## src/rtl/if_stage_if.sv

```systemverilog
// ---------------------------------------------------------------------------
// if_stage_if -- instruction memory bus between the fetch stage and memory.
//
// Signals:
//   imem_req   fetch -> mem   request strobe, held until imem_ack
//   imem_addr  fetch -> mem   word-aligned fetch address, stable while pending
//   imem_ack   mem -> fetch   response strobe; imem_rdata valid in that cycle
//   imem_rdata mem -> fetch   fetched instruction word
//
// Modports:
//   master  fetch stage side (drives request/address)
//   slave   memory side (drives ack/data)
// ---------------------------------------------------------------------------
interface if_stage_if;
    logic        imem_req;
    logic [31:0] imem_addr;
    logic        imem_ack;
    logic [31:0] imem_rdata;

    modport master (
        output imem_req,
        output imem_addr,
        input  imem_ack,
        input  imem_rdata
    );

    modport slave (
        input  imem_req,
        input  imem_addr,
        output imem_ack,
        output imem_rdata
    );
endinterface

```

## src/rtl/if_stage.sv

```systemverilog
// ---------------------------------------------------------------------------
// if_stage -- instruction fetch stage with IF/ID pipeline register.
//
// Fetches sequential words from instruction memory over a req/ack bus, one
// instruction per acknowledged cycle, and presents them to decode through a
// registered IF/ID stage. A one-entry hold buffer absorbs a response that
// arrives while decode is stalled on an occupied IF/ID register. Redirects
// from execute flush IF/ID and the hold buffer; a response still in flight
// for the old path is drained and dropped before fetching the new target.
//
// Ports:
//   clk          clock, rising-edge
//   rst_n        asynchronous active-low reset
//   bus          instruction memory bus (if_stage_if.master)
//   stall        decode cannot accept; IF/ID outputs are held
//   redirect     taken branch / flush from execute (highest priority)
//   redirect_pc  new fetch target, bits [1:0] ignored
//   id_valid     IF/ID register holds a valid instruction
//   id_instr     registered instruction word
//   id_pc4       address of id_instr plus 4
//   id_opcode    id_instr[31:26], combinational, to decode control
// ---------------------------------------------------------------------------
module if_stage #(
    parameter logic [31:0] RESET_PC = 32'h0000_0000
) (
    input  logic               clk,
    input  logic               rst_n,
    if_stage_if.master         bus,
    input  logic               stall,
    input  logic               redirect,
    input  logic        [31:0] redirect_pc,
    output logic               id_valid,
    output logic        [31:0] id_instr,
    output logic        [31:0] id_pc4,
    output logic        [5:0]  id_opcode
);

    localparam logic [31:0] RESET_PC_ALIGNED = RESET_PC & 32'hFFFF_FFFC;

    typedef enum logic [1:0] {
        FETCH   = 2'd0,
        HOLD    = 2'd1,
        DISCARD = 2'd2
    } state_t;

    state_t state, state_nxt;

    // Fetch-side state (p0): program counter, address of a response being
    // drained after a redirect, and the one-entry hold buffer.
    logic [31:0] pc_p0, pc_nxt;
    logic [31:0] disc_addr_p0, disc_addr_nxt;
    logic [31:0] hold_instr_p0, hold_pc4_p0;
    logic        hold_load;

    // IF/ID register (p1).
    logic        vld_p1, vld_nxt;
    logic [31:0] instr_p1, instr_nxt;
    logic [31:0] pc4_p1, pc4_nxt;

    logic [31:0] pc_plus4;
    logic [31:0] redirect_tgt;
    logic        can_load;

    assign pc_plus4     = pc_p0 + 32'd4;   // wraps modulo 2^32
    assign redirect_tgt = redirect_pc & 32'hFFFF_FFFC;
    assign can_load     = !vld_p1 || !stall;

    // The reset term keeps the request low while rst_n is asserted even
    // though the state register already sits in FETCH.
    assign bus.imem_req  = rst_n && (state != HOLD);
    // DISCARD keeps presenting the abandoned address until its ack arrives,
    // while pc_p0 already points at the redirect target.
    assign bus.imem_addr = (state == DISCARD) ? disc_addr_p0 : pc_p0;

    assign id_valid  = vld_p1;
    assign id_instr  = instr_p1;
    assign id_pc4    = pc4_p1;
    assign id_opcode = instr_p1[31:26];

    always_ff @(posedge clk or negedge rst_n) begin
        if (!rst_n) begin
            state <= FETCH;
        end else begin
            state <= state_nxt;
        end
    end

    always_comb begin
        state_nxt     = state;
        pc_nxt        = pc_p0;
        disc_addr_nxt = disc_addr_p0;
        hold_load     = 1'b0;
        // An accepted instruction leaves IF/ID unless something new loads.
        vld_nxt       = vld_p1 && stall;
        instr_nxt     = instr_p1;
        pc4_nxt       = pc4_p1;

        if (redirect) begin
            vld_nxt = 1'b0;
            pc_nxt  = redirect_tgt;
            unique case (state)
                FETCH: begin
                    if (!bus.imem_ack) begin
                        state_nxt     = DISCARD;
                        disc_addr_nxt = pc_p0;
                    end
                end
                HOLD: begin
                    state_nxt = FETCH;
                end
                DISCARD: begin
                    if (bus.imem_ack) begin
                        state_nxt = FETCH;
                    end
                end
                default: begin
                    state_nxt = FETCH;
                end
            endcase
        end else begin
            unique case (state)
                FETCH: begin
                    if (bus.imem_ack) begin
                        pc_nxt = pc_plus4;
                        if (can_load) begin
                            vld_nxt   = 1'b1;
                            instr_nxt = bus.imem_rdata;
                            pc4_nxt   = pc_plus4;
                        end else begin
                            hold_load = 1'b1;
                            state_nxt = HOLD;
                        end
                    end
                end
                HOLD: begin
                    if (!stall) begin
                        vld_nxt   = 1'b1;
                        instr_nxt = hold_instr_p0;
                        pc4_nxt   = hold_pc4_p0;
                        state_nxt = FETCH;
                    end
                end
                DISCARD: begin
                    if (bus.imem_ack) begin
                        state_nxt = FETCH;
                    end
                end
                default: begin
                    state_nxt = FETCH;
                end
            endcase
        end
    end

    // Stage p0 -> p1 boundary: fetch state and IF/ID register.
    always_ff @(posedge clk or negedge rst_n) begin
        if (!rst_n) begin
            pc_p0        <= RESET_PC_ALIGNED;
            disc_addr_p0 <= RESET_PC_ALIGNED;
            vld_p1       <= 1'b0;
            instr_p1     <= 32'd0;
            pc4_p1       <= 32'd0;
        end else begin
            pc_p0        <= pc_nxt;
            disc_addr_p0 <= disc_addr_nxt;
            vld_p1       <= vld_nxt;
            instr_p1     <= instr_nxt;
            pc4_p1       <= pc4_nxt;
        end
    end

    // Hold buffer payload; its validity is implied by state == HOLD.
    always_ff @(posedge clk) begin
        if (hold_load) begin
            hold_instr_p0 <= bus.imem_rdata;
            hold_pc4_p0   <= pc_plus4;
        end
    end

endmodule

```

## src/flat_wrapper.sv

```systemverilog
// flat-port wrapper written by rule: the top's interface ports become plain ports
module if_stage_flat 
#(
    parameter logic [31:0] RESET_PC = 32'h0000_0000
)
  (clk, rst_n, stall, redirect, redirect_pc, id_valid, id_instr, id_pc4, id_opcode, bus_imem_req, bus_imem_addr, bus_imem_ack, bus_imem_rdata);
  if_stage_if bus_i ();
  input  logic clk;
  input  logic rst_n;
  input  logic stall;
  input  logic redirect;
  input  logic        [31:0] redirect_pc;
  output logic id_valid;
  output logic        [31:0] id_instr;
  output logic        [31:0] id_pc4;
  output logic        [5:0] id_opcode;
  output wire logic [$bits(bus_i.imem_req)-1:0] bus_imem_req;
  output wire logic [$bits(bus_i.imem_addr)-1:0] bus_imem_addr;
  input wire logic [$bits(bus_i.imem_ack)-1:0] bus_imem_ack;
  input wire logic [$bits(bus_i.imem_rdata)-1:0] bus_imem_rdata;
  assign bus_imem_req = bus_i.imem_req;
  assign bus_imem_addr = bus_i.imem_addr;
  assign bus_i.imem_ack = bus_imem_ack;
  assign bus_i.imem_rdata = bus_imem_rdata;
  if_stage #(.RESET_PC(RESET_PC)) u_core (.clk(clk), .rst_n(rst_n), .bus(bus_i), .stall(stall), .redirect(redirect), .redirect_pc(redirect_pc), .id_valid(id_valid), .id_instr(id_instr), .id_pc4(id_pc4), .id_opcode(id_opcode));
endmodule
```

## config.mk

```make
export PLATFORM = ihp-sg13g2
export DESIGN_NAME = if_stage_flat
export DESIGN_NICKNAME = d
export VERILOG_FILES = /design/src/rtl/if_stage_if.sv /design/src/rtl/if_stage.sv /design/src/flat_wrapper.sv
export SDC_FILE = /design/constraint.sdc
export NUM_CORES = 1
export LEC_CHECK = 0
export CORE_AREA = 20 20 215 218
export CTS_CLUSTER_SIZE = 6
export DETAILED_ROUTE_END_ITERATION = 8
export DIE_AREA = 0 0 235 238
export DONT_BUFFER_PORTS = 1
export HOLD_SLACK_MARGIN = 0.12
export PLACE_DENSITY = 0.6
export SLEW_MARGIN = 10
export SYNTH_ARGS = -nofsm -noshare
export SYNTH_HDL_FRONTEND = slang
export SYNTH_SLANG_ARGS = --single-unit
```

## constraint.sdc

```tcl
create_clock -name clk -period 1.7 [get_ports clk]
set_input_delay 0.51 -clock clk [delete_from_list [all_inputs] [get_ports clk]]
set_output_delay 0.51 -clock clk [all_outputs]
set_load 0.005 [all_outputs]
```

==> results of run 1 <==
==> logic make-up (layout without fill, tap and decap cells) <==
family | Yosys count | in the layout | share of synthesized area, %
compound gates | 209 | 209 | 11.1
xor+xnor | 55 | 55 | 4.64
buf+inv | 118 | 184 | 7.75
flops | 187 | 187 | 53.2
mux | 83 | 83 | 8.75
other cells | 2 | 66 | 0.0843
simple gates | 273 | 273 | 14.4
==> area by class of cell <==
type	count	area (µm²)	share of cell area (%)
Tie cell	66	479	2.53
Inverter	11	65.3	0.345
Clock inverter	5	27.2	0.144
Timing Repair Buffer	119	987	5.21
Multi-Input combinational cell	620	6710	35.4
Sequential cell	187	9160	48.4
Clock buffer	49	1500	7.94
==> per-stage QoR <==
stage | instance area (µm²) | setup TNS (ns) | total power [mW] | std cells
final | 18900 | 0 | 12.7 | 1057
after global routing | 18900 | -0.0135 | 13.1 | 1057
after global placement | 17300 | 0 | 8.52 | 1001
after CTS | 18900 | 0 | 12.8 | 1057
after detailed placement | 17300 | 0 | 8.55 | 1001
after floorplan | 17700 | 0 | 8.28 | 991
==> layer usage <==
metal / wire length, µm / share of wire (%) / global-route usage, % / vias to the layer above
Metal1: - / - / - / 3483
Metal2: 15700 / 49 / 16.5 / 2892
Metal3: 15900 / 50 / 13.7 / 60
Metal4: 331 / 1.0 / 0 / 0
Metal5: 0 / 0 / 0 / -
==> power groups by stage <==
stage	registers, mW	clock network (mW)	logic (mW)
2_1_floorplan	7.40	0	0.885
3_3_place_gp	7.58	0	0.939
3_5_place_dp	7.59	0	0.963
4_1_cts	7.55	4.24	0.980
5_1_grt	7.61	4.43	1.10
6_report	7.52	4.17	0.968
==> cell usage in the layout (no fill, tap or decap), types with 15 or more instances in the layout <==
| master | n |
|---|---|
| nor2_1 | 37 |
| buf_1 | 97 |
| and3_1 | 18 |
| buf_2 | 15 |
| xor2_1 | 29 |
| nand2_1 | 110 |
| tiehi | 62 |
| buf_16 | 16 |
| o21ai_1 | 119 |
| inv_1 | 15 |
| nand3_1 | 21 |
| xnor2_1 | 26 |
| and2_1 | 35 |
| a21oi_1 | 84 |
| dfrbpq_1 | 185 |
| buf_8 | 38 |
| mux2_1 | 83 |
==> how the worst max path moves through the flow <==
stage / to / slack [ns] / depth (start not counted)
finish: bus_imem_addr[14] / 0.08 / 5
global route: bus_imem_addr[13] / -0.004 / 5
CTS: bus_imem_addr[13] / 0.001 / 5
detailed placement: u_core.hold_instr_p0[14]$_DFFE_PP_ / 0.08 / 6
global placement: u_core.hold_instr_p0[13]$_DFFE_PP_ / 0.12 / 6
floorplan: bus_imem_addr[10] / 0.31 / 5
==> sequential cells by signal, indices dropped and copies added (netlist names) <==
signal and cells:
u_core.state 2, u_core.hold_instr_p0 32, u_core.id_instr 32, u_core.disc_addr_p0 30
u_core.id_valid 1, u_core.pc_p0 30, u_core.id_pc4 30, u_core.hold_pc4_p0 30
==> timing repair <==
item | 4_1_cts | 5_1_grt
setup endpoints to repair | 29 | 30
setup buffers | 2 | 0
pin swaps | 0 | 0
gates resized for setup | 10 | 3
hold endpoints to repair | 0 | 0
==> critical path, cell delays in order, from the launching register on <==
cell      delay, ns
dfrbpq_2       0.21
inv_4          0.05
nor2_2         0.07
buf_8          0.11
buf_2          0.11
mux2_1         0.20
==> metrics.txt, run 1 <==
WS Path Type=reg -> out; Rel. slew slack=85.9%; TritonCTS clock tree=done; sequential share of the synthesized area=53.2%; Critical Path End Type=primary output; Net Switching=2.24 mW; Worst Hold Class=in -> reg; cells on worst reg2reg path=5; Synth Area per Inst=18.6 µm²; Seq pwr share=59.4%; Place WS=0.0842 ns; Finish-stage setup viols=0; leakage=1270 nW; Comb pwr share=7.6%; clock share of power=33.0%; max-fanout violation count=1; Die Area=55,900 µm²; Tightest Pin Transition=0.353 ns; Iteration-0 DRC Markers=212; PwrDens=669 nW/µm²; post-route minimum period=1.62 ns; DR WL/cell=30.2 µm; Arrival @ worst endpoint=1.11 ns; Yosys cell types=31; vias in the first global route=6,762; grt total ovfl=0; Worst setup SP type=flip-flop; reg2reg setup slack=0.23 ns; share of the synthesized area in the top cell type=53.2%; VDD IR max=13.0 mV; Tap Cells=0; placed wire-length estimate=24,200 µm; ant diodes=0; most common library cells after synthesis=187 x dfrbpq_1, 119 x o21ai_1, 110 x nand2_1; register bit total from synthesis=187; Die Height=238 µm; die width=235 µm; Hold Startpoint=stall; CTS clk-pin slew, worst paths=0.03 ns; fin. max-slew vios=0; DRT antenna net count=0; Achievable Freq=617 MHz; Tot GR Track Use=7.50%; Switching Fraction=17.7%; Post-CTS Hold Buffers=0; Num CTS Buffers=49; Nets=1,123; routed wire length=31,900 µm; internal power=10.4 mW; worst path required time=1.19 ns; worst-path maximum fanout=8; Pre-antenna DRT Iters=4; H-Tree Depth=5; Hold Crit Depth=2; worst r2r dst=u_core.pc_p0[31]$_DFFE_PN0P_; Fillers=2,091; CTS sink cnt=187; worst skew pair latency=0.37 ns; Worst R2R Start=u_core.pc_p0[21]$_DFFE_PN0P_; RSZ-0062 raised after global routing=true; WHS=0.220 ns; Placer Congestion=0.520; post-DR vias/cell=6.09; Post-Syn Area=17,200 µm²; # port buffers=0; top-count cell post-synth=dfrbpq_1; failing checks=max-fanout violations; clock skew=0.00662 ns; Initial Utilization=45.9%; synth top area cells=dfrbpq_1 53%, mux2_1 8.7%, o21ai_1 6.3%; run status=finished with violations; cell taking the most area after synthesis=dfrbpq_1; max-cap violation count=0; share of cells above drive strength 1=8.51%; Final WS setup=0.0783 ns; yosys warns=1; CTS root buffer=buf_8; Longest Clk Path Bufs=3; Via Count=6,435; fin util=50.5%; largest net degree at the start of global routing=127; core area=37,500 µm²; initial antenna violation count=0; Worst Hold Path EP=u_core.state[0]$_DFFE_PN0P_; Cell Rows=51; Final Hold Fails=0; top-level port count=173; Syn Inst Count=927; CP startpoint=u_core.state[1]$_DFFE_PN0P_; first-pass GRT wire length=47,900 µm; fin crit share=95.4%; drc violations=0; Top FF cell, synth=dfrbpq_1; area grow syn2layout=10.0%
Power figures use the tool's default switching activity.
==> inputs of run 2 (changes only) <==
--- a/config.mk
+++ b/config.mk
@@ -5,10 +5,10 @@
 export SDC_FILE = /design/constraint.sdc
 export NUM_CORES = 1
 export LEC_CHECK = 0
-export CORE_AREA = 20 20 215 218
+export CORE_AREA = 20 20 185 253
 export CTS_CLUSTER_SIZE = 6
 export DETAILED_ROUTE_END_ITERATION = 8
-export DIE_AREA = 0 0 235 238
+export DIE_AREA = 0 0 205 273
 export DONT_BUFFER_PORTS = 1
 export HOLD_SLACK_MARGIN = 0.12
 export PLACE_DENSITY = 0.6
==> run 2 against run 1 <==
  * Total power is essentially flat
  * Combinational power shrank 1%
  * Setup slack gained 0.012 ns
  * Largest cell class unchanged
  * Design area is essentially flat
  * Critical path type unchanged
  * Die area is essentially flat
  * The run still ends with max-fanout violations unresolved
  * Clock skew shrank 0.0019 ns
  * Critical endpoint is now bus_imem_addr[28]
==> metrics.txt, run 2 (synthesized netlist as in run 1, its figures left out) <==
Die Height=273 µm; Critical Path End Type=primary output; Tightest Pin Transition=0.303 ns; TritonCTS clock tree=done; die width=205 µm; core area=37,300 µm²; WS Path Type=reg -> out; Finish-stage setup viols=0; Longest Clk Path Bufs=3; Via Count=6,438; Tap Cells=0; CTS clk-pin slew, worst paths=0.03 ns; Worst Hold Class=in -> reg; routed wire length=31,500 µm; Net Switching=2.23 mW; total placed cells including tap cells=994; leakage=1270 nW; first-pass GRT wire length=48,000 µm; largest net degree at the start of global routing=127; initial antenna violation count=0; Rel. slew slack=87.9%; worst path required time=1.19 ns; Arrival @ worst endpoint=1.10 ns; Num CTS Buffers=49; Worst setup SP type=flip-flop; Comb pwr share=7.5%; most frequent cells in the layout=185 x dfrbpq_1, 119 x o21ai_1, 110 x nand2_1; Pre-antenna DRT Iters=4; Nets=1,116; Place WS=0.0772 ns; post-route minimum period=1.61 ns; top-level port count=173; failing checks=max-fanout violations; clock skew=0.00470 ns; DRT antenna net count=0; Cell Rows=60; post-DR vias/cell=6.13; Final Hold Fails=0; fin. max-slew vios=0; Seq pwr share=59.5%; setup total negative slack=0 ns; vias in the first global route=6,748; most common cell after layout, fill and taps aside=dfrbpq_1; max-cap violation count=0; clock share of power=33.0%; worst-path maximum fanout=7; worst skew pair latency=0.37 ns; fin crit share=94.7%; Switching Fraction=17.6%; fin util=50.7%; max-fanout violation count=1; Achievable Freq=621 MHz; PwrDens=668 nW/µm²; # port buffers=0; DRT Metal2 WL=15,900 µm; CTS root buffer=buf_8; Iteration-0 DRC Markers=198; grt total ovfl=0; Placer Congestion=0.517; VDD IR max=8.99 mV; share of cells above drive strength 1=8.67%; Final WS setup=0.0905 ns; run status=finished with violations; H-Tree Depth=5; RSZ-0062 raised after global routing=true; DR WL/cell=30.0 µm; internal power=10.4 mW; Layout Cells excl Fill=1,050; Die Area=56,000 µm²; drc violations=0; ant diodes=0; placed wire-length estimate=24,000 µm; WL Metal4=531 µm; CTS sink cnt=187; area grow syn2layout=10.0%; Metal3 Routed Length=15,100 µm; Post-CTS Hold Buffers=0; Tot GR Track Use=7.61%; Initial Utilization=46.1%
[run 2: changes by cell type in the layout (fill, tap and decap cells not counted), sizes merged]
cell  delta
buf      -7
[run 2: critical path, stage by stage, from the launching register on]
cell      delay (ns)
dfrbpq_2        0.19
inv_1           0.05
nor2_2          0.08
buf_8           0.11
buf_4           0.12
mux2_1          0.18
[run 2: final cells by class]
cell class	count	area, µm²
clock buffer	49	1500
clock inverter	5	27.2
fill	2077	18400
inverter	11	59.9
multi-input combinational	620	6710
sequential	187	9160
tie	66	479
timing repair buffer	112	998
[run 2: path summary, 6_finish.rpt]
check,end,slack (ns),depth (start not counted),start
max in group asynchronous,u_core.disc_addr_p0[3]$_DFFE_PN0P_,1.35,0,rst_n
worst min-delay path,u_core.id_valid$_DFF_PN0_,0.20,1,redirect
worst min register to register,u_core.disc_addr_p0[30]$_DFFE_PN0P_,0.28,2,u_core.disc_addr_p0[30]$_DFFE_PN0P_
worst max register to register,u_core.pc_p0[31]$_DFFE_PN0P_,0.26,6,u_core.pc_p0[2]$_DFFE_PN0P_
worst max-delay path,bus_imem_addr[28],0.09,5,u_core.state[1]$_DFFE_PN0P_
min in group asynchronous,u_core.disc_addr_p0[27]$_DFFE_PN0P_,0.24,0,rst_n
[run 2: repair_timing]
| action | in CTS | in global routing |
|---|---|---|
| endpoints found under the setup margin | 25 | 27 |
| gates cloned | 0 | 0 |
| setup buffers | 2 | 0 |
| gates resized for setup | 6 | 6 |
[run 2: power by group through the flow]
stage,sequential [mW],combinational (mW),clock (mW)
global route,7.62,1.10,4.44
finish,7.53,0.955,4.18
detailed placement,7.60,0.945,0
CTS,7.56,0.964,4.25
floorplan,7.40,0.885,0
global placement,7.58,0.930,0
[run 2: through the flow]
stage                     hold slack (ns)  cell area, µm²  total power [mW]
after global routing                0.180           18900              13.1
final                               0.198           18900              12.7
after CTS                           0.193           18900              12.8
after detailed placement            0.279           17300              8.55
after floorplan                     0.262           17700              8.28
after global placement              0.271           17300              8.51
[run 2: per-layer routing]
layer	track usage [%]	vias to the layer above	share of wire, %
Metal4	0	0	1.7
Metal3	12.9	79	48
Metal1	-	3480	-
Metal5	0	-	0
Metal2	18.1	2879	50
